The PDK used here is IHP SG13G2 with a modified .lib file: the timing, capacitance and power values were changed, while the .lef, .gds and wire RC files are unchanged. All results below are for the modified .lib, and differ from what the original PDK gives.

## src/rtl/inst_fetch_unit_if.sv

```systemverilog
// Fetch-unit bus bundle: InstMemory address/data, redirect request and the
// decode-side valid/ready queue head, plus queue occupancy and fault status.
interface inst_fetch_unit_if #(
   parameter int unsigned ADDR_WIDTH      = 64,
   parameter int unsigned DATA_WIDTH      = 32,
   parameter int unsigned QUEUE_DEPTH_POW = 2
);
   logic [ADDR_WIDTH-1:0]    imem_address_out;
   logic [DATA_WIDTH-1:0]    imem_data_in;
   logic                     redirect_valid_in;
   logic [ADDR_WIDTH-1:0]    redirect_pc_in;
   logic                     inst_valid_out;
   logic                     inst_ready_in;
   logic [DATA_WIDTH-1:0]    inst_out;
   logic [ADDR_WIDTH-1:0]    inst_pc_out;
   logic [QUEUE_DEPTH_POW:0] queue_count_out;
   logic                     fault_out;

   modport master (
      output imem_address_out,
      input  imem_data_in,
      input  redirect_valid_in,
      input  redirect_pc_in,
      output inst_valid_out,
      input  inst_ready_in,
      output inst_out,
      output inst_pc_out,
      output queue_count_out,
      output fault_out
   );

   modport slave (
      input  imem_address_out,
      output imem_data_in,
      output redirect_valid_in,
      output redirect_pc_in,
      input  inst_valid_out,
      output inst_ready_in,
      input  inst_out,
      input  inst_pc_out,
      input  queue_count_out,
      input  fault_out
   );
endinterface

```

## src/rtl/inst_fetch_unit.sv

```systemverilog
// Fetch stage: owns the PC, captures InstMemory data into a small {pc, inst}
// queue for decode, flushes on redirect and halts on illegal PCs.
module inst_fetch_unit #(
   parameter int unsigned           ADDR_WIDTH      = 64,
   parameter int unsigned           DATA_WIDTH      = 32,
   parameter int unsigned           MEM_DEPTH_POW   = 10,
   parameter int unsigned           QUEUE_DEPTH_POW = 2,
   parameter logic [ADDR_WIDTH-1:0] RESET_PC        = '0
) (
   input  logic                 clk_in,
   input  logic                 rst_n_in,
   inst_fetch_unit_if.master    fetch_if
);

   localparam int unsigned           DEPTH     = 1 << QUEUE_DEPTH_POW;
   localparam logic [ADDR_WIDTH-1:0] MEM_BYTES = ADDR_WIDTH'(4) << MEM_DEPTH_POW;

   typedef logic [QUEUE_DEPTH_POW:0]   count_t;
   typedef logic [QUEUE_DEPTH_POW-1:0] ptr_t;
   typedef enum logic {ST_RUN, ST_FAULT} state_t;

   state_t                 state_q, state_d;
   logic [ADDR_WIDTH-1:0]  pc_q, pc_d;
   count_t                 count_q, count_d;
   ptr_t                   wr_ptr_q, wr_ptr_d;
   ptr_t                   rd_ptr_q, rd_ptr_d;
   logic [ADDR_WIDTH-1:0]  q_pc_q   [DEPTH];
   logic [DATA_WIDTH-1:0]  q_inst_q [DEPTH];

   logic                   pc_legal;
   logic                   head_valid;
   logic                   pop;
   logic                   space;
   logic                   push;
   logic                   flush;

   always_comb begin
      pc_legal   = (pc_q[1:0] == 2'b00) && (pc_q < MEM_BYTES);
      head_valid = (count_q != '0);
      pop        = head_valid & fetch_if.inst_ready_in;
      space      = (count_q < count_t'(DEPTH)) | pop;
   end

   // State register
   always_ff @(posedge clk_in or negedge rst_n_in) begin
      if (!rst_n_in) begin
         state_q <= ST_RUN;
      end else begin
         state_q <= state_d;
      end
   end

   // Next-state logic
   always_comb begin
      state_d = state_q;
      unique case (state_q)
         ST_RUN: begin
            if (!fetch_if.redirect_valid_in && !pc_legal) begin
               state_d = ST_FAULT;
            end
         end
         ST_FAULT: begin
            if (fetch_if.redirect_valid_in) begin
               state_d = ST_RUN;
            end
         end
         default: state_d = ST_RUN;
      endcase
   end

   // Per-state actions: redirect wins over fault check, which wins over fetch
   always_comb begin
      flush = 1'b0;
      push  = 1'b0;
      pc_d  = pc_q;
      if (fetch_if.redirect_valid_in) begin
         flush = 1'b1;
         pc_d  = fetch_if.redirect_pc_in;
      end else if ((state_q == ST_RUN) && pc_legal && space) begin
         push = 1'b1;
         pc_d = pc_q + ADDR_WIDTH'(4);
      end
   end

   // A pop accepted during a flush is still a valid handshake; the flush just
   // discards whatever it would have left behind.
   always_comb begin
      count_d  = count_q;
      wr_ptr_d = wr_ptr_q;
      rd_ptr_d = rd_ptr_q;
      if (flush) begin
         count_d  = '0;
         wr_ptr_d = '0;
         rd_ptr_d = '0;
      end else begin
         if (push) begin
            wr_ptr_d = wr_ptr_q + ptr_t'(1);
         end
         if (pop) begin
            rd_ptr_d = rd_ptr_q + ptr_t'(1);
         end
         unique case ({push, pop})
            2'b10:   count_d = count_q + count_t'(1);
            2'b01:   count_d = count_q - count_t'(1);
            default: count_d = count_q;
         endcase
      end
   end

   always_ff @(posedge clk_in or negedge rst_n_in) begin
      if (!rst_n_in) begin
         pc_q     <= RESET_PC;
         count_q  <= '0;
         wr_ptr_q <= '0;
         rd_ptr_q <= '0;
      end else begin
         pc_q     <= pc_d;
         count_q  <= count_d;
         wr_ptr_q <= wr_ptr_d;
         rd_ptr_q <= rd_ptr_d;
      end
   end

   // Storage carries no reset; the head is masked to zero whenever empty
   always_ff @(posedge clk_in) begin
      if (push) begin
         q_pc_q[wr_ptr_q]   <= pc_q;
         q_inst_q[wr_ptr_q] <= fetch_if.imem_data_in;
      end
   end

   always_comb begin
      fetch_if.imem_address_out = pc_q;
      fetch_if.inst_valid_out   = head_valid;
      fetch_if.inst_out         = head_valid ? q_inst_q[rd_ptr_q] : '0;
      fetch_if.inst_pc_out      = head_valid ? q_pc_q[rd_ptr_q]   : '0;
      fetch_if.queue_count_out  = count_q;
      fetch_if.fault_out        = (state_q == ST_FAULT);
   end

endmodule

```

## src/flat_wrapper.sv

```systemverilog
// flat-port wrapper written by rule: the top's interface ports become plain ports
module inst_fetch_unit_flat 
#(
   parameter int unsigned           ADDR_WIDTH      = 64,
   parameter int unsigned           DATA_WIDTH      = 32,
   parameter int unsigned           MEM_DEPTH_POW   = 10,
   parameter int unsigned           QUEUE_DEPTH_POW = 2,
   parameter logic [ADDR_WIDTH-1:0] RESET_PC        = '0
)
  (clk_in, rst_n_in, fetch_if_imem_address_out, fetch_if_imem_data_in, fetch_if_redirect_valid_in, fetch_if_redirect_pc_in, fetch_if_inst_valid_out, fetch_if_inst_ready_in, fetch_if_inst_out, fetch_if_inst_pc_out, fetch_if_queue_count_out, fetch_if_fault_out);
  inst_fetch_unit_if #(.ADDR_WIDTH(ADDR_WIDTH), .DATA_WIDTH(DATA_WIDTH), .QUEUE_DEPTH_POW(QUEUE_DEPTH_POW)) fetch_if_i ();
  input  logic clk_in;
  input  logic rst_n_in;
  output wire logic [$bits(fetch_if_i.imem_address_out)-1:0] fetch_if_imem_address_out;
  input wire logic [$bits(fetch_if_i.imem_data_in)-1:0] fetch_if_imem_data_in;
  input wire logic [$bits(fetch_if_i.redirect_valid_in)-1:0] fetch_if_redirect_valid_in;
  input wire logic [$bits(fetch_if_i.redirect_pc_in)-1:0] fetch_if_redirect_pc_in;
  output wire logic [$bits(fetch_if_i.inst_valid_out)-1:0] fetch_if_inst_valid_out;
  input wire logic [$bits(fetch_if_i.inst_ready_in)-1:0] fetch_if_inst_ready_in;
  output wire logic [$bits(fetch_if_i.inst_out)-1:0] fetch_if_inst_out;
  output wire logic [$bits(fetch_if_i.inst_pc_out)-1:0] fetch_if_inst_pc_out;
  output wire logic [$bits(fetch_if_i.queue_count_out)-1:0] fetch_if_queue_count_out;
  output wire logic [$bits(fetch_if_i.fault_out)-1:0] fetch_if_fault_out;
  assign fetch_if_imem_address_out = fetch_if_i.imem_address_out;
  assign fetch_if_i.imem_data_in = fetch_if_imem_data_in;
  assign fetch_if_i.redirect_valid_in = fetch_if_redirect_valid_in;
  assign fetch_if_i.redirect_pc_in = fetch_if_redirect_pc_in;
  assign fetch_if_inst_valid_out = fetch_if_i.inst_valid_out;
  assign fetch_if_i.inst_ready_in = fetch_if_inst_ready_in;
  assign fetch_if_inst_out = fetch_if_i.inst_out;
  assign fetch_if_inst_pc_out = fetch_if_i.inst_pc_out;
  assign fetch_if_queue_count_out = fetch_if_i.queue_count_out;
  assign fetch_if_fault_out = fetch_if_i.fault_out;
  inst_fetch_unit #(.ADDR_WIDTH(ADDR_WIDTH), .DATA_WIDTH(DATA_WIDTH), .MEM_DEPTH_POW(MEM_DEPTH_POW), .QUEUE_DEPTH_POW(QUEUE_DEPTH_POW), .RESET_PC(RESET_PC)) u_core (.clk_in(clk_in), .rst_n_in(rst_n_in), .fetch_if(fetch_if_i));
endmodule
```

## config.mk

```make
export PLATFORM = ihp-sg13g2
export DESIGN_NAME = inst_fetch_unit_flat
export DESIGN_NICKNAME = d
export VERILOG_FILES = /design/src/rtl/inst_fetch_unit_if.sv /design/src/rtl/inst_fetch_unit.sv /design/src/flat_wrapper.sv
export SDC_FILE = /design/constraint.sdc
export NUM_CORES = 1
export LEC_CHECK = 0
export ABC_AREA = 0
export BUFFER_PORTS_ARGS = -buffer_cell sg13g2_buf_2
export CORE_ASPECT_RATIO = 1.75
export CORE_MARGIN = 20
export CORE_UTILIZATION = 26
export DETAILED_ROUTE_END_ITERATION = 8
export GPL_ROUTABILITY_DRIVEN = 0
export GPL_TIMING_DRIVEN = 0
export LIB_FILES = /design/modified/sg13g2_stdcell_typ_1p20V_25C.lib
export SETUP_SLACK_MARGIN = 0.05
export SLEW_MARGIN = 10
export SYNTH_ARGS = -nofsm -noshare
export SYNTH_HDL_FRONTEND = slang
export SYNTH_SLANG_ARGS = --single-unit
```

## constraint.sdc

```tcl
create_clock -name clk_in -period 2.5 [get_ports clk_in]
set_input_delay 0 -clock clk_in [delete_from_list [all_inputs] [get_ports clk_in]]
set_output_delay 0 -clock clk_in [all_outputs]
set_load 0.05 [all_outputs]
```

## ihp-sg13g2_excerpts/config.mk

```make
# From ihp-sg13g2/config.mk (excerpt)
# A value set with ?= is a default, which the design's own settings replace.
export DONT_USE_CELLS += \
sg13g2_lgcp_1 \
sg13g2_sighold \
sg13g2_slgcp_1 \
sg13g2_dfrbp_2
export IO_PLACER_V ?= Metal2
export IO_PLACER_H ?= Metal3
export CORE_MARGIN ?= 17.5
export PLACE_DENSITY ?= 0.65
export MIN_ROUTING_LAYER    ?= Metal2
export MAX_ROUTING_LAYER    ?= Metal5
```

## ihp-sg13g2_excerpts/tech.lef

```lef
# From ihp-sg13g2/lef/sg13g2_tech.lef (excerpt)
LAYER Metal1
  TYPE ROUTING ;
  DIRECTION HORIZONTAL ;
  PITCH 0.42 ;
  WIDTH 0.16 ;
END Metal1
LAYER Metal2
  TYPE ROUTING ;
  DIRECTION VERTICAL ;
  PITCH 0.48 ;
  WIDTH 0.20 ;
END Metal2
LAYER Metal3
  TYPE ROUTING ;
  DIRECTION HORIZONTAL ;
  PITCH 0.42 ;
  WIDTH 0.20 ;
END Metal3
LAYER Metal4
  TYPE ROUTING ;
  DIRECTION VERTICAL ;
  PITCH 0.48 ;
  WIDTH 0.20 ;
END Metal4
LAYER Metal5
  TYPE ROUTING ;
  DIRECTION HORIZONTAL ;
  PITCH 0.42 ;
  WIDTH 0.20 ;
END Metal5
# From ihp-sg13g2/lef/sg13g2_stdcell.lef (excerpt)
SITE CoreSite
  CLASS CORE ;
  SIZE 0.48 BY 3.78 ;
END CoreSite
```

## ihp-sg13g2_excerpts/setRC.tcl

```tcl
# From ihp-sg13g2/setRC.tcl (excerpt)
# kohm/um and pF/um, for estimates until the routed wires are extracted.
set_layer_rc -layer Metal2 -resistance 2.53519E-03 -capacitance 1.69121E-04
set_layer_rc -layer Metal3 -resistance 1.54329E-03 -capacitance 1.82832E-04
set_layer_rc -layer Metal4 -resistance 6.31424E-04 -capacitance 1.66454E-04
set_layer_rc -layer Metal5 -resistance 6.84051E-04 -capacitance 8.57431E-05
set_wire_rc -signal -resistance 2.07259E-03 -capacitance 1.73072E-04
set_wire_rc -clock -resistance 2.48603E-03 -capacitance 1.44812E-04
```

## ihp-sg13g2_excerpts/modified/cells.lib

```liberty
/* modified .lib: these are not the original PDK's values */
/* An excerpt, not the whole library; the values are the modified ones that the flow read. It holds,
   for a selection of cell families, the type with the most total area after synthesis of the first
   run. It also covers part of the worst setup path after layout of the first run. Delay tables are
   given for some arcs of that path, cut to the rows and columns near its slews and loads. Where
   several tables fit an arc's edges, the slowest sets its delay; tables that set no delay on this
   path are left out. Further tables are examples, with their first few index points only. Other
   cells, attributes and tables are omitted. */
/* /design/modified/sg13g2_stdcell_typ_1p20V_25C.lib (modified) */
library (sg13g2_stdcell_typ_1p20V_25C) {
  delay_model : table_lookup;
  capacitive_load_unit (1,pf);
  leakage_power_unit : "1pW";
  time_unit : "1ns";
  voltage_unit : "1V";
  input_threshold_pct_fall : 50;
  input_threshold_pct_rise : 50;
  nom_voltage : 1.2;
  output_threshold_pct_fall : 50;
  output_threshold_pct_rise : 50;
  slew_lower_threshold_pct_fall : 20;
  slew_lower_threshold_pct_rise : 20;
  slew_upper_threshold_pct_fall : 80;
  slew_upper_threshold_pct_rise : 80;
  power_lut_template (POWER_7x7ds1) {
    variable_1 : input_transition_time;
    variable_2 : total_output_net_capacitance;
  }
  lu_table_template (TIMING_DELAY_7x7ds1) {
    variable_1 : input_net_transition;
    variable_2 : total_output_net_capacitance;
  }
  power_lut_template (passive_POWER_7x1ds1) {
    variable_1 : input_transition_time;
  }
  cell (sg13g2_a21oi_1) {
    area : 9.072;
    cell_leakage_power : 106.464;
    pin (Y) {
      direction : "output";
      function : "!((A1*A2)+B1)";
      max_capacitance : 0.3;
      timing () {
        related_pin : "A1";
        timing_sense : negative_unate;
        timing_type : combinational;
        cell_rise (TIMING_DELAY_7x7ds1) {
          index_1 ("0.0186, 0.0966");
          index_2 ("0.001, 0.0234, 0.039");
          values ( \
            "0.0394046, 0.150111, 0.225738", \
            "0.0610242, 0.177376, 0.25336" \
          );
        }
      }
    }
    pin (A1) {
      direction : "input";
      capacitance : 0.00349615;
      rise_capacitance : 0.00346367;
      fall_capacitance : 0.00352863;
    }
    pin (A2) {
      direction : "input";
      capacitance : 0.00353741;
      rise_capacitance : 0.00359115;
      fall_capacitance : 0.00348367;
    }
    pin (B1) {
      direction : "input";
      capacitance : 0.00333882;
      rise_capacitance : 0.00342061;
      fall_capacitance : 0.00325704;
    }
  }
  cell (sg13g2_and2_1) {
    area : 9.072;
    cell_leakage_power : 116.969;
    pin (X) {
      direction : "output";
      function : "(A*B)";
      max_capacitance : 0.3;
      timing () {
        related_pin : "B";
        timing_sense : positive_unate;
        timing_type : combinational;
        cell_fall (TIMING_DELAY_7x7ds1) {
          index_1 ("0.0186, 0.0966, 0.174");
          index_2 ("0.001, 0.0234");
          values ( \
            "0.0325657, 0.0625215", \
            "0.0516039, 0.082159", \
            "0.0640569, 0.0953263" \
          );
        }
      }
      internal_power () {
        related_pin : "B";
        rise_power (POWER_7x7ds1) {
          index_1 ("0.0186, 0.0966, 0.174");
          index_2 ("0.001, 0.0234");
          values ( \
            "0.0127935, 0.0134524", \
            "0.0123899, 0.0129797", \
            "0.0123164, 0.012808" \
          );
        }
      }
    }
    pin (A) {
      direction : "input";
      capacitance : 0.00302565;
      rise_capacitance : 0.0030278;
      fall_capacitance : 0.00302348;
    }
    pin (B) {
      direction : "input";
      capacitance : 0.00301798;
      rise_capacitance : 0.0030815;
      fall_capacitance : 0.00295446;
    }
  }
  cell (sg13g2_buf_16) {
    area : 45.36;
    cell_leakage_power : 1537.78;
    pin (X) {
      direction : "output";
      function : "A";
      max_capacitance : 4.8;
    }
    pin (A) {
      direction : "input";
      capacitance : 0.0182434;
      rise_capacitance : 0.0185493;
      fall_capacitance : 0.0179375;
    }
  }
  cell (sg13g2_buf_2) {
    area : 9.072;
    pin (X) {
      direction : "output";
      function : "A";
      max_capacitance : 0.6;
      timing () {
        related_pin : "A";
        timing_sense : positive_unate;
        timing_type : combinational;
        cell_rise (TIMING_DELAY_7x7ds1) {
          index_1 ("0.174, 0.3294, 0.6408");
          index_2 ("0.001, 0.0468, 0.078");
          values ( \
            "0.0765265, 0.123779, 0.152238", \
            "0.0993148, 0.149316, 0.177312", \
            "0.130609, 0.187037, 0.214739" \
          );
        }
        cell_fall (TIMING_DELAY_7x7ds1) {
          index_1 ("0.0186, 0.0966");
          index_2 ("0.001, 0.0468, 0.078");
          values ( \
            "0.039681, 0.0796692, 0.102509", \
            "0.0632637, 0.104097, 0.126992" \
          );
        }
      }
    }
    pin (A) {
      direction : "input";
      capacitance : 0.00280261;
      rise_capacitance : 0.00284941;
      fall_capacitance : 0.00275581;
    }
  }
  cell (sg13g2_dfrbpq_1) {
    area : 48.9888;
    cell_leakage_power : 439.044;
    pin (Q) {
      direction : "output";
      function : "IQ";
      max_capacitance : 0.3;
      timing () {
        related_pin : "CLK";
        timing_sense : non_unate;
        timing_type : rising_edge;
        cell_rise (TIMING_DELAY_7x7ds1) {
          index_1 ("0.0186, 0.0966");
          index_2 ("0.001, 0.0234");
          values ( \
            "0.0875347, 0.124071", \
            "0.108574, 0.145433" \
          );
        }
      }
    }
    pin (CLK) {
      direction : "input";
      capacitance : 0.00243732;
      rise_capacitance : 0.00261303;
      fall_capacitance : 0.00223232;
      internal_power () {
        rise_power (passive_POWER_7x1ds1) {
          index_1 ("0.0186, 0.0966, 0.174");
          values ( \
            "0.0112677, 0.0108737, 0.0109006" \
          );
        }
      }
    }
    pin (D) {
      direction : "input";
      capacitance : 0.00124927;
      rise_capacitance : 0.00124039;
      fall_capacitance : 0.00125815;
    }
    pin (RESET_B) {
      direction : "input";
      capacitance : 0.00447626;
      rise_capacitance : 0.004485;
      fall_capacitance : 0.00446897;
    }
    ff (IQ,IQN) {
      clear : "RESET_B'";
      clocked_on : "CLK";
      next_state : "D";
    }
  }
  cell (sg13g2_inv_1) {
    area : 5.4432;
    cell_leakage_power : 52.2927;
    pin (Y) {
      direction : "output";
      function : "!(A)";
      max_capacitance : 0.3;
      timing () {
        related_pin : "A";
        timing_sense : negative_unate;
        timing_type : combinational;
        cell_rise (TIMING_DELAY_7x7ds1) {
          index_1 ("0.0186, 0.0966");
          index_2 ("0.001, 0.0234, 0.039");
          values ( \
            "0.0191252, 0.0789541, 0.119167", \
            "0.0370451, 0.118462, 0.160278" \
          );
        }
      }
    }
    pin (A) {
      direction : "input";
      capacitance : 0.00372769;
      rise_capacitance : 0.00379496;
      fall_capacitance : 0.00366042;
    }
  }
  cell (sg13g2_mux2_1) {
    area : 18.144;
    cell_leakage_power : 224.168;
    pin (X) {
      direction : "output";
      function : "(!S*A0)+(S*A1)";
      max_capacitance : 0.3;
      internal_power () {
        related_pin : "S";
        rise_power (POWER_7x7ds1) {
          index_1 ("0.0186, 0.0966, 0.174");
          index_2 ("0.001, 0.0234");
          values ( \
            "0.015249, 0.0158884", \
            "0.0150955, 0.0157025", \
            "0.0150431, 0.0155311" \
          );
        }
      }
    }
    pin (A0) {
      direction : "input";
      capacitance : 0.00325324;
      rise_capacitance : 0.00330292;
      fall_capacitance : 0.00320355;
    }
    pin (A1) {
      direction : "input";
      capacitance : 0.00337499;
      rise_capacitance : 0.00342447;
      fall_capacitance : 0.00332551;
    }
    pin (S) {
      direction : "input";
      capacitance : 0.00590886;
      rise_capacitance : 0.00596301;
      fall_capacitance : 0.00585472;
    }
  }
  cell (sg13g2_mux4_1) {
    area : 38.1024;
    pin (X) {
      direction : "output";
      function : "(A0*(!S0*!S1))+(A1*(S0*!S1))+(A2*(!S0*S1))+(A3*(S0*S1))";
      max_capacitance : 0.3;
      timing () {
        related_pin : "S0";
        timing_sense : negative_unate;
        timing_type : combinational;
        when : "(A2 * !A3 * S1)";
        cell_fall (TIMING_DELAY_7x7ds1) {
          index_1 ("0.174, 0.3294, 0.6408, 1.263");
          index_2 ("0.001, 0.0234");
          values ( \
            "0.259685, 0.3404", \
            "0.296848, 0.377372", \
            "0.352369, 0.433161", \
            "0.432988, 0.514317" \
          );
        }
      }
    }
    pin (A0) {
      direction : "input";
      capacitance : 0.00325541;
      rise_capacitance : 0.00330628;
      fall_capacitance : 0.00320454;
    }
    pin (A1) {
      direction : "input";
      capacitance : 0.0032289;
      rise_capacitance : 0.00327664;
      fall_capacitance : 0.00318116;
    }
    pin (A2) {
      direction : "input";
      capacitance : 0.00325383;
      rise_capacitance : 0.00330268;
      fall_capacitance : 0.00320498;
    }
    pin (A3) {
      direction : "input";
      capacitance : 0.00332609;
      rise_capacitance : 0.00337357;
      fall_capacitance : 0.0032786;
    }
    pin (S0) {
      direction : "input";
      capacitance : 0.00965107;
      rise_capacitance : 0.0115019;
      fall_capacitance : 0.00780027;
    }
    pin (S1) {
      direction : "input";
      capacitance : 0.00587112;
      rise_capacitance : 0.00593576;
      fall_capacitance : 0.00580648;
    }
  }
  cell (sg13g2_nand2_1) {
    area : 7.2576;
    cell_leakage_power : 108.869;
    pin (Y) {
      direction : "output";
      function : "!(A*B)";
      max_capacitance : 0.3;
      timing () {
        related_pin : "A";
        timing_sense : negative_unate;
        timing_type : combinational;
        cell_rise (TIMING_DELAY_7x7ds1) {
          index_1 ("0.0186, 0.0966, 0.174");
          index_2 ("0.001, 0.0234, 0.039");
          values ( \
            "0.0149939, 0.0573278, 0.0858634", \
            "0.0288457, 0.0854786, 0.115032", \
            "0.0357583, 0.107783, 0.140866" \
          );
        }
      }
    }
    pin (A) {
      direction : "input";
      capacitance : 0.0031168;
      rise_capacitance : 0.00316185;
      fall_capacitance : 0.00307176;
    }
    pin (B) {
      direction : "input";
      capacitance : 0.00321637;
      rise_capacitance : 0.00334371;
      fall_capacitance : 0.00308902;
    }
  }
  cell (sg13g2_nor2b_1) {
    area : 9.072;
    cell_leakage_power : 105.509;
    pin (Y) {
      direction : "output";
      function : "!(A+!B_N)";
      max_capacitance : 0.3;
      timing () {
        related_pin : "A";
        timing_sense : negative_unate;
        timing_type : combinational;
        cell_rise (TIMING_DELAY_7x7ds1) {
          index_1 ("0.0186, 0.0966, 0.174");
          index_2 ("0.001, 0.0234, 0.039");
          values ( \
            "0.0233125, 0.110938, 0.170449", \
            "0.0384477, 0.134218, 0.193804", \
            "0.0466068, 0.156289, 0.216816" \
          );
        }
      }
    }
    pin (A) {
      direction : "input";
      capacitance : 0.00286501;
      rise_capacitance : 0.00293743;
      fall_capacitance : 0.00279259;
    }
    pin (B_N) {
      direction : "input";
      capacitance : 0.00222061;
      rise_capacitance : 0.00225021;
      fall_capacitance : 0.00219103;
    }
  }
  cell (sg13g2_o21ai_1) {
    area : 9.072;
    cell_leakage_power : 96.2464;
    pin (Y) {
      direction : "output";
      function : "!((A1+A2)*B1)";
      max_capacitance : 0.3;
      timing () {
        related_pin : "A1";
        timing_sense : negative_unate;
        timing_type : combinational;
        cell_rise (TIMING_DELAY_7x7ds1) {
          index_1 ("0.0186, 0.0966, 0.174");
          index_2 ("0.001, 0.0234");
          values ( \
            "0.046789, 0.156539", \
            "0.0667438, 0.179222", \
            "0.0797188, 0.198635" \
          );
        }
      }
    }
    pin (A1) {
      direction : "input";
      capacitance : 0.00354013;
      rise_capacitance : 0.00363739;
      fall_capacitance : 0.00344287;
    }
    pin (A2) {
      direction : "input";
      capacitance : 0.00350763;
      rise_capacitance : 0.00370392;
      fall_capacitance : 0.00331134;
    }
    pin (B1) {
      direction : "input";
      capacitance : 0.00337011;
      rise_capacitance : 0.0034646;
      fall_capacitance : 0.00327562;
    }
  }
  cell (sg13g2_or2_1) {
    area : 9.072;
    cell_leakage_power : 118.342;
    pin (X) {
      direction : "output";
      function : "(A+B)";
      max_capacitance : 0.3;
      timing () {
        related_pin : "A";
        timing_sense : positive_unate;
        timing_type : combinational;
        cell_rise (TIMING_DELAY_7x7ds1) {
          index_1 ("0.0186, 0.0966, 0.174");
          index_2 ("0.001, 0.0234, 0.039");
          values ( \
            "0.0360747, 0.0782982, 0.106095", \
            "0.0598595, 0.102418, 0.130249", \
            "0.0751981, 0.118313, 0.146118" \
          );
        }
      }
    }
    pin (A) {
      direction : "input";
      capacitance : 0.00227125;
      rise_capacitance : 0.00226256;
      fall_capacitance : 0.00227993;
    }
    pin (B) {
      direction : "input";
      capacitance : 0.00211335;
      rise_capacitance : 0.00216104;
      fall_capacitance : 0.00206565;
    }
  }
  cell (sg13g2_tiehi) {
    area : 7.2576;
    cell_leakage_power : 51.0982;
    pin (L_HI) {
      direction : "output";
      function : "1";
    }
  }
  cell (sg13g2_xor2_1) {
    area : 14.5152;
    cell_leakage_power : 216.236;
    pin (X) {
      direction : "output";
      function : "(A^B)";
      max_capacitance : 0.3;
      timing () {
        related_pin : "A";
        timing_sense : non_unate;
        timing_type : combinational;
        cell_rise (TIMING_DELAY_7x7ds1) {
          index_1 ("0.0186, 0.0966, 0.174");
          index_2 ("0.001, 0.0234, 0.039");
          values ( \
            "0.038172, 0.123934, 0.182671", \
            "0.0567707, 0.145449, 0.204378", \
            "0.0681525, 0.16356, 0.222982" \
          );
        }
      }
    }
    pin (A) {
      direction : "input";
      capacitance : 0.00580272;
      rise_capacitance : 0.00587179;
      fall_capacitance : 0.00573365;
    }
    pin (B) {
      direction : "input";
      capacitance : 0.00518697;
      rise_capacitance : 0.00526894;
      fall_capacitance : 0.00510499;
    }
  }
}
```

The following results are with the modified .lib, not the original.
After elaboration in Yosys (flattened, before gate mapping)
Memories as Yosys holds them, arrays and structs flattened.
Cells that the tools add are included.

word-level totals
  input bits = 100
  memories = 2
  bits in registers = 72
  RAM bits = 384
  logic and storage cells = 49

operators by class
  add/subtract/negate cells = 5
  bitwise gates (word level) = 3
  eq/ne operators = 2
  reductions and logical operators = 12
  $lt $le $gt $ge = 2
  multiplexer cells = 18

memory list
  name             depth  bits a word  rd ports  clocked after Yosys merged registers in  write ports  RTL line               source
  u_core.q_pc_q    4      64           1         0                                        1            inst_fetch_unit.sv:27  logic [ADDR_WIDTH-1:0] q_pc_q [DEPTH];
  u_core.q_inst_q  4      32           1         0                                        1            inst_fetch_unit.sv:28  logic [DATA_WIDTH-1:0] q_inst_q [DEPTH];

operators with widths
  operator                 number
  $mux W64                 3
  $add A64 B3 Y64 const B  1
  $lt A64 B13 Y1 const B   1
  $mux W32                 1
  $mux W2                  4
  $mux W1                  7
  $pmux W3 S2              1
  $reduce_bool A2 Y1       3
  $reduce_bool A3 Y1       2
  $add A2 B1 Y2 const B    2
  $logic_and A1 B1 Y1      4
  $add A3 B1 Y3 const B    1
  $lt A3 B3 Y1 const B     1
  $mux W3                  1
  $sub A3 B1 Y3 const B    1
  $eq A2 B1 Y1 const B     1
  $eq A2 B2 Y1 const B     1
  $logic_not A1 Y1         2
  $logic_not A2 Y1         1
  $pmux W1 S2              1
  $and A1 B1 Y1            1
  $not A1 Y1               1
  $or A1 B1 Y1             1

Depth between registers and ports, before layout
Gate-level depths: netlist of the first run.

  depth in word-level cells = 9
  mapped depth = 10
  gate-level depth less buffers = 7

Least setup slack after synthesis of the first run
No wires, ideal clock.

  kind = reg2reg
  start point = register u_core.pc_q[60] (netlist: u_core.fetch_if.imem_address_out[60])
  end point = memory u_core.q_pc_q[2][2]
  data arrival time = 0.924 ns
  path buffers = 3
  path slack = 1.507 ns
  clock period less this slack = 0.993 ns
  stages on the path, launching flop included = 9
  path through = dfrbpq_1 > nor4_2 > nand4_1 > nor4_2 > buf_8 > and3_2 > buf_16 > buf_16 > mux2_1

on the way
  longest elaborated chain between the ends = 8

ends and longest elaborated chain
  item                              RTL line                source
  start: declaration                inst_fetch_unit.sv:23   logic [ADDR_WIDTH-1:0] pc_q, pc_d;
  start signal: assignment          inst_fetch_unit.sv:117  pc_q <= pc_d;
  $lt A64 B13 Y1                    inst_fetch_unit.sv:38   pc_legal = (pc_q[1:0] == 2'b00) && (pc_q < MEM_BYTES);
  $logic_and A1 B1 Y1               inst_fetch_unit.sv:38
  $logic_and A1 B1 Y1 (2 in a row)  inst_fetch_unit.sv:79   end else if ((state_q == ST_RUN) && pc_legal && space) begin
  $mux W1                           inst_fetch_unit.sv:79
  $mux W1                           inst_fetch_unit.sv:76   if (fetch_if.redirect_valid_in) begin
  $mux W1                           inst_fetch_unit.sv:126  if (push) begin
  $mux W1 (not written as such)     inst_fetch_unit.sv:127  q_pc_q[wr_ptr_q] <= pc_q;
  end: declaration                  inst_fetch_unit.sv:27

No other way between the ends.

Worst setup path after layout of the first run
  start point = register u_core.rd_ptr_q[0]
  end point = output port fetch_if_inst_out[18]

on the way
  longest elaborated chain between the ends = 2

ends and longest elaborated chain
  item                      RTL line                source
  start: declaration        inst_fetch_unit.sv:26   ptr_t rd_ptr_q, rd_ptr_d;
  start signal: assignment  inst_fetch_unit.sv:120  rd_ptr_q <= rd_ptr_d;
  $mem_v2 Z4 W32            n/a
  $mux W32                  inst_fetch_unit.sv:135  fetch_if.inst_out = head_valid ? q_inst_q[rd_ptr_q] : '0;
  end: declaration          flat_wrapper.sv:20      output wire logic [$bits(fetch_if_i.inst_out)-1:0] fetch_if_inst_out;

No other way between the ends.

The excerpt's cells in the synthesized netlist of the first run
instances and area
  library cell      number  area (µm²)
  dfrbpq_1          456     22338.9
  mux2_1            221     4009.8
  mux4_1            96      3657.8
  and2_1            210     1905.1
  nor2b_1           110     997.9
  buf_16            14      635.0
  buf_2             25      226.8
  o21ai_1           16      145.2
  xor2_1            10      145.2
  nand2_1           18      130.6
  a21oi_1           2       18.1
  or2_1             1       9.1
  tiehi             1       7.3
  inv_1             1       5.4
  other types (15)  114     1306.4
  all cells         1295    35538.7

Slew, load and delay along the final worst setup path of the first run
Extracted parasitics: loads include the wires, and delays are computed at the effective capacitance, not at the whole load.

start of the path
  kind = reg2out
  clock arrival at the launching flip-flop = 0.1990 ns

arc by arc
  library cell  arc       transitions   wire delay to the input (ns)  input transition (ns)  fanout  output load (pF)  cell delay (ns)  arrival at the output (ns)
  dfrbpq_1      CLK to Q  rise to rise  0.0000                        0.0144                 1       0.0033            0.0902           0.2892
  buf_1         A to X    rise to rise  0.0000                        0.0142                 8       0.0864            0.1858           0.4750
  buf_2         A to X    rise to rise  0.0007                        0.2306                 3       0.0470            0.1320           0.6078
  buf_1         A to X    rise to rise  0.0004                        0.0677                 8       0.1170            0.2571           0.8653
  buf_2         A to X    rise to rise  0.0027                        0.3101                 3       0.0569            0.1536           1.0216
  buf_1         A to X    rise to rise  0.0012                        0.0810                 8       0.1280            0.2796           1.3024
  mux4_1        S0 to X   rise to fall  0.0029                        0.3392                 1       0.0072            0.3208           1.6261
  and2_1        B to X    fall to fall  0.0001                        0.0551                 1       0.0049            0.0468           1.6730
  buf_2         A to X    fall to fall  0.0001                        0.0146                 1       0.0547            0.0836           1.7566

end of the path
  data arrival time = 1.7575 ns
  required time = 2.5000 ns
  path slack = 0.7425 ns

The following results are with the modified .lib, not the original.
==> metrics.cfg, run 1 <==
[clock_tree]
htree_num_levels = 4
cts_made_buffers = 74
cts-resized-gates = 0
clkTransAtPathRegs_ns = 0.01
clock_sinks = 456
clockRootBuffer = buf_16
cts_tree = done
clockBufferDepth = 3
clk_latency_ns = 0.21

[die]
num_rows = 128
die_area_sq_mm = 0.169
core-area_sq_mm = 0.135
io-pin-count = 265
die_w_microns = 319
well_tap_count = 0
die_y_microns = 529
initial_utilization = 0.263

[timing]
relSlewSlack = 0.849
finalCritPeriodShare = 0.703
fmax_ghz = 0.569
period_minus_slack_ns = 1.76
hold_viol_final = 0
rsz0062_at_grt = false
fin_tns_setup_ns = 0
tightest_slew_ns = 0.379
drv_slew = 0
timing.final.ws_setup_ns = 0.742
drv_fanout = 1
setup_viol_count_final = 0
skew_ns = 0.0128

[finish]
final_nets = 2309
final_area_sq_mm = 0.0467
fillers = 8213
drive_gt1_frac = 0.185
num_antenna_cells = 0
areaGrowthSynthToFinish_pct = 31.3

[worst_setup_path]
r2r_slack_ns = 0.94
cp.arrival_ns = 1.76
endpoint_kind = output port
r2r-start = u_core.fetch_if.imem_address_out[27]
start_kind = register
slowest_stage = mux4_1
slowest_delay_ns = 0.32
rr_worst_depth = 11
critPathTopFamily = buffers and inverters
crit_chain = buf_1, buf_2, buf_1, buf_2, buf_1, mux4_1, and2_1, buf_2
crit_type = reg2out
cp.required_ns = 2.50
crit_buf_inv = 6
rr_endpoint = u_core.q_pc_q[2][44]
critPathMaxFanout = 8

[logic_synthesis]
yosysSeqAreaShare = 0.629
synth.top_cell.area_share = 0.629
synth_warnings = 1
yosys.cell_count.top_type = dfrbpq_1
yosysTopAreaCell = dfrbpq_1
ys_seq_elements = 456
synth_cell_types = 29
synthTopCellsByArea = dfrbpq_1 (63%), mux2_1 (11%), mux4_1 (10%)
synthCells = 1295
synth_common_cells = dfrbpq_1 (456), mux2_1 (221), and2_1 (210), nor2b_1 (110), mux4_1 (96)
syn-cell-area_sq_mm = 0.0355
postSynthAreaPerCell_sq_um = 27.4
synthFlopType = dfrbpq_1

[power_and_ir_drop]
pwr_density_cell_mw_per_mm2 = 438
p_comb_frac = 0.038
p_leak_nw = 5230
pwr-share-clk = 0.460
p_int_mw = 17.7
p_sw_frac = 0.133
power_switching_mw = 2.73
seqPwrFrac = 0.502
vdd_ir_drop_max_v = 0.00656

[detailed_routing]
drt_iter0_markers = 498
route.vias.total = 12400
drt-total-wl_mm = 80.5
dr.pass1.iters = 5
antenna_left = 0
via_per_inst = 5.62
wl_per_cell_microns = 36.4
route.detailed.drc = 0

[run_status]
status = finished with violations
violations = fanout limit

[job]
drv_cap = 0

[grt]
grt_antenna_before_repair = 0
track_usage = 0.0621
gr-total-overflow = 0
grt_max_degree = 17
grt_pass1_vias = 13700
grt_pass1_wl_mm = 116

[hold_path]
whs_endpoint = u_core.fetch_if.imem_address_out[58]
hp-class = in2reg
min_delay_path_depth = 3
hp-start = fetch_if_redirect_valid_in

[place]
port_buffers = 262
placed_area_sq_mm = 0.0414
dp_hpwl_mm = 62.4
pre_cts_slack_ns = 0.876

worst max path at each step:
stage / cells past startpoint / to / from
after floorplan: 8 / u_core.q_pc_q[2][2] / u_core.fetch_if.imem_address_out[60]
after global placement: 8 / u_core.q_inst_q[2][14] / u_core.fetch_if.imem_address_out[59]
after detailed placement: 11 / u_core.q_pc_q[2][24] / u_core.fetch_if.imem_address_out[28]
after CTS: 8 / fetch_if_inst_out[17] / u_core.rd_ptr_q[0]
after global routing: 8 / fetch_if_inst_out[17] / u_core.rd_ptr_q[0]
final: 8 / fetch_if_inst_out[18] / u_core.rd_ptr_q[0]
layout by cell type, fill, tap and decap left out, drive strengths merged, types with 4 or more instances in the layout:
cell	count
buf	537
mux2	221
tiehi	384
nand2	18
and2	210
xnor2	5
mux4	96
nor4	16
nor2	10
nand4	5
o21ai	16
xor2	10
dfrbpq	456
nand3	6
nand2b	4
dlygate4sd3	98
nor2b	110
sequential cells by signal, indices dropped and copies added, names as in the netlist:
name                              count
u_core.q_pc_q                       256
u_core.fetch_if.fault_out             1
u_core.fetch_if.queue_count_out       3
u_core.wr_ptr_q                       2
u_core.fetch_if.imem_address_out     64
u_core.rd_ptr_q                       2
u_core.q_inst_q                     128
per-layer routing:
metal   global-route usage  routed length (microns)
Metal4            0.000801                     1330
Metal2               0.160                    44500
Metal3              0.0944                    34700
Metal5                   0                        0
area by class of cell:
| cell class | instances | area (sq um) | share of cell area |
|---|---|---|---|
| Buffer | 99 | 1490 | 0.0318 |
| Inverter | 1 | 5.44 | 0.000117 |
| Tie cell | 384 | 2790 | 0.0597 |
| Timing Repair Buffer | 455 | 4670 | 0.100 |
| Multi-Input combinational cell | 738 | 11700 | 0.251 |
| Clock buffer | 81 | 3670 | 0.0787 |
| Sequential cell | 456 | 22300 | 0.479 |
logic make-up (layout without fill, tap and decap cells):
kind of cell	count (synthesis)	in the layout	share of synthesized area
AO/OA/AOI/OAI	18	18	0.00459
buffers and inverters	100	636	0.0420
AND/OR/NAND/NOR	388	388	0.103
XOR/XNOR	15	15	0.00613
flip-flops	456	456	0.629
multiplexers	317	317	0.216
other	1	384	0.000204
timing repair:
action,in CTS,in global routing
setup endpoints to repair,0,0
setup buffers,0,0
hold endpoints to repair,205,0
hold buffers,98,0
tightest hold or removal path, stage by stage:
cell,delay (ns)
buf_1,0.07
buf_1,0.10
mux2_1,0.10
stage by stage:
stage | std cells | total power [mW] | utilization | hold WS [ns]
floorplan | 1678 | 10.7 | - | 0.0543
global placement | 1940 | 10.9 | 0.302 | 0.105
detailed placement | 2035 | 10.9 | 0.307 | 0.106
CTS | 2214 | 20.5 | 0.346 | 0.0329
global route | 2214 | 20.8 | 0.346 | 0.0342
finish | 2214 | 20.4 | 0.346 | 0.107
power groups by stage:
stage	Clock, mW	Combinational (mW)	Sequential, mW
floorplan	0	0.199	10.5
global placement	0	0.606	10.3
detailed placement	0	0.629	10.3
CTS	9.46	0.771	10.3
global route	9.71	0.828	10.3
finish	9.40	0.782	10.3
Power figures use the tool's default switching activity.
==> run 2: changes to the inputs <==
- clock period: 2.5 -> 1.55 ns (I/O delays scaled with it)
The following results are with the modified .lib, not the original.
==> metrics.cfg, run 2 (same netlist as run 1, synthesis figures left out) <==
[run_status]
status = finished with violations
violations = fanout limit

[die]
num_rows = 128
die_w_microns = 319
initial_utilization = 0.263
die_y_microns = 529
io-pin-count = 265
well_tap_count = 0
core-area_sq_mm = 0.135
die_area_sq_mm = 0.169

[grt]
gr-total-overflow = 0
grt_max_degree = 17
track_usage = 0.0621
grt_antenna_before_repair = 0
grt_pass1_wl_mm = 116
grt_pass1_vias = 13700

[detailed_routing]
route.detailed.drc = 0
via_per_inst = 5.60
wirelength_metal2_mm = 44.6
route.metal3.wl_mm = 34.7
wl_per_cell_microns = 36.4
drt-total-wl_mm = 80.5
dr.pass1.iters = 4
drt_iter0_markers = 515
wl_metal4_mm = 1.23
top_layer = Metal4
route.vias.total = 12400
antenna_left = 0

[hold_path]
min_delay_path_depth = 3
whs_endpoint = u_core.fetch_if.imem_address_out[58]
hp-start = fetch_if_redirect_valid_in
hp-class = in2reg

[timing]
drv_fanout = 1
timing.hold.ws_ns = 0.108
fin_tns_setup_ns = 0
setup_viol_count_final = 0
fmax_ghz = 0.740
hold_viol_final = 0
skew_ns = 0.0123
finalCritPeriodShare = 0.871
drv_slew = 0
rsz0062_at_grt = false
relSlewSlack = 0.849
tightest_slew_ns = 0.378
timing.final.ws_setup_ns = 0.199
period_minus_slack_ns = 1.35

[finish]
final_cell_mix = dfrbpq_1 (455), tiehi (384), buf_2 (299)
areaGrowthSynthToFinish_pct = 31.4
final_nets = 2309
layout_commonest_cell = dfrbpq_1
fillers = 8221
largest_reg_flops = 256
drive_gt1_frac = 0.192
utilization = 0.346
regMostFlops = u_core.q_pc_q
num_antenna_cells = 0
seqCellArea_sq_mm = 0.0223
multi_input_area_sq_mm = 0.0117

[worst_setup_path]
slowest_stage = mux4_1
crit_buf_inv = 5
r2r-start = u_core.fetch_if.imem_address_out[0]
crit_chain = buf_2, buf_2, buf_2, buf_2, mux4_1, and2_1, buf_2
crit_type = reg2out
r2r_slack_ns = 0.23
start_kind = register
cp_common_cell = buf_2
rr_worst_depth = 9
slowest_delay_ns = 0.28
critPathTopFamily = buffers and inverters
cp.depth = 7
cp.arrival_ns = 1.35
rr_endpoint = u_core.q_inst_q[3][18]
endpoint_kind = output port
critPathMaxFanout = 8
cp.required_ns = 1.55

[clock_tree]
clock_sinks = 456
clkTransAtPathRegs_ns = 0.01
clk_latency_ns = 0.21
cts_made_buffers = 74
htree_num_levels = 4
clockBufferDepth = 3
cts_tree = done
clockRootBuffer = buf_16

[power_and_ir_drop]
pwr_density_cell_mw_per_mm2 = 706
p_sw_frac = 0.133
vdd_ir_drop_max_v = 0.0106
p_comb_frac = 0.038
p_int_mw = 28.6
pwr-share-clk = 0.459
power_switching_mw = 4.39
p_leak_nw = 5220
power_mw = 33.0
seqPwrFrac = 0.502

[place]
pre_cts_slack_ns = -0.0745
port_buffers = 262
dp_hpwl_mm = 62.4

[job]
drv_cap = 0

run 2: cell types whose count changed in the layout (fill, tap and decap cells not counted):
cell | previous run | this run
buf_2 | 287 | 299
dfrbpq_2 | 0 | 1
inv_2 | 0 | 1
inv_1 | 1 | 0
buf_1 | 139 | 126
buf_4 | 8 | 9
dfrbpq_1 | 456 | 455
run 2: timing repair:
item	in CTS	in global routing
setup endpoints to repair	157	117
setup buffers	2	0
hold buffers	98	0
pin swaps	2	1
gates resized for setup	7	6
hold endpoints to repair	205	0
run 2: how the worst max path moves through the flow:
stage | end | from | slack [ns]
final | fetch_if_inst_out[18] | u_core.rd_ptr_q[0] | 0.20
after global routing | fetch_if_inst_out[1] | u_core.rd_ptr_q[0] | 0.07
after CTS | u_core.q_pc_q[2][32] | u_core.fetch_if.imem_address_out[56] | 0.11
after detailed placement | u_core.q_pc_q[2][24] | u_core.fetch_if.imem_address_out[28] | -0.07
after global placement | u_core.q_inst_q[2][14] | u_core.fetch_if.imem_address_out[59] | 0.30
after floorplan | u_core.q_pc_q[2][2] | u_core.fetch_if.imem_address_out[60] | 0.56
run 2: per-layer routing:
metal   up-vias  track usage
Metal5        -            0
Metal4        0     0.000801
Metal3      167       0.0944
Metal2     5788        0.160
Metal1     6446            -
run 2: power groups by stage:
stage | Combinational (mW) | Clock [mW] | Sequential, mW
finish | 1.26 | 15.1 | 16.6
global route | 1.34 | 15.7 | 16.6
CTS | 1.24 | 15.3 | 16.6
detailed placement | 1.01 | 0 | 16.6
global placement | 0.978 | 0 | 16.6
floorplan | 0.321 | 0 | 16.9
run 2: area by class of cell:
type	count	share of cell area
Sequential cell	456	0.478
Multi-Input combinational cell	738	0.251
Clock buffer	81	0.0787
Tie cell	384	0.0597
Inverter	1	0.000155
Timing Repair Buffer	457	0.101
Buffer	97	0.0315
run 2: stage by stage:
stage	area, sq um	cells
6_report	46700	2214
5_1_grt	46700	2214
4_1_cts	46700	2214
3_5_place_dp	41400	2035
3_3_place_gp	40700	1940
2_1_floorplan	38300	1678
run 2: tightest hold or removal path: cells and delay by family:
kind | cells | cell delay, ns
mux | 1 | 0.10
buf+inv | 2 | 0.17
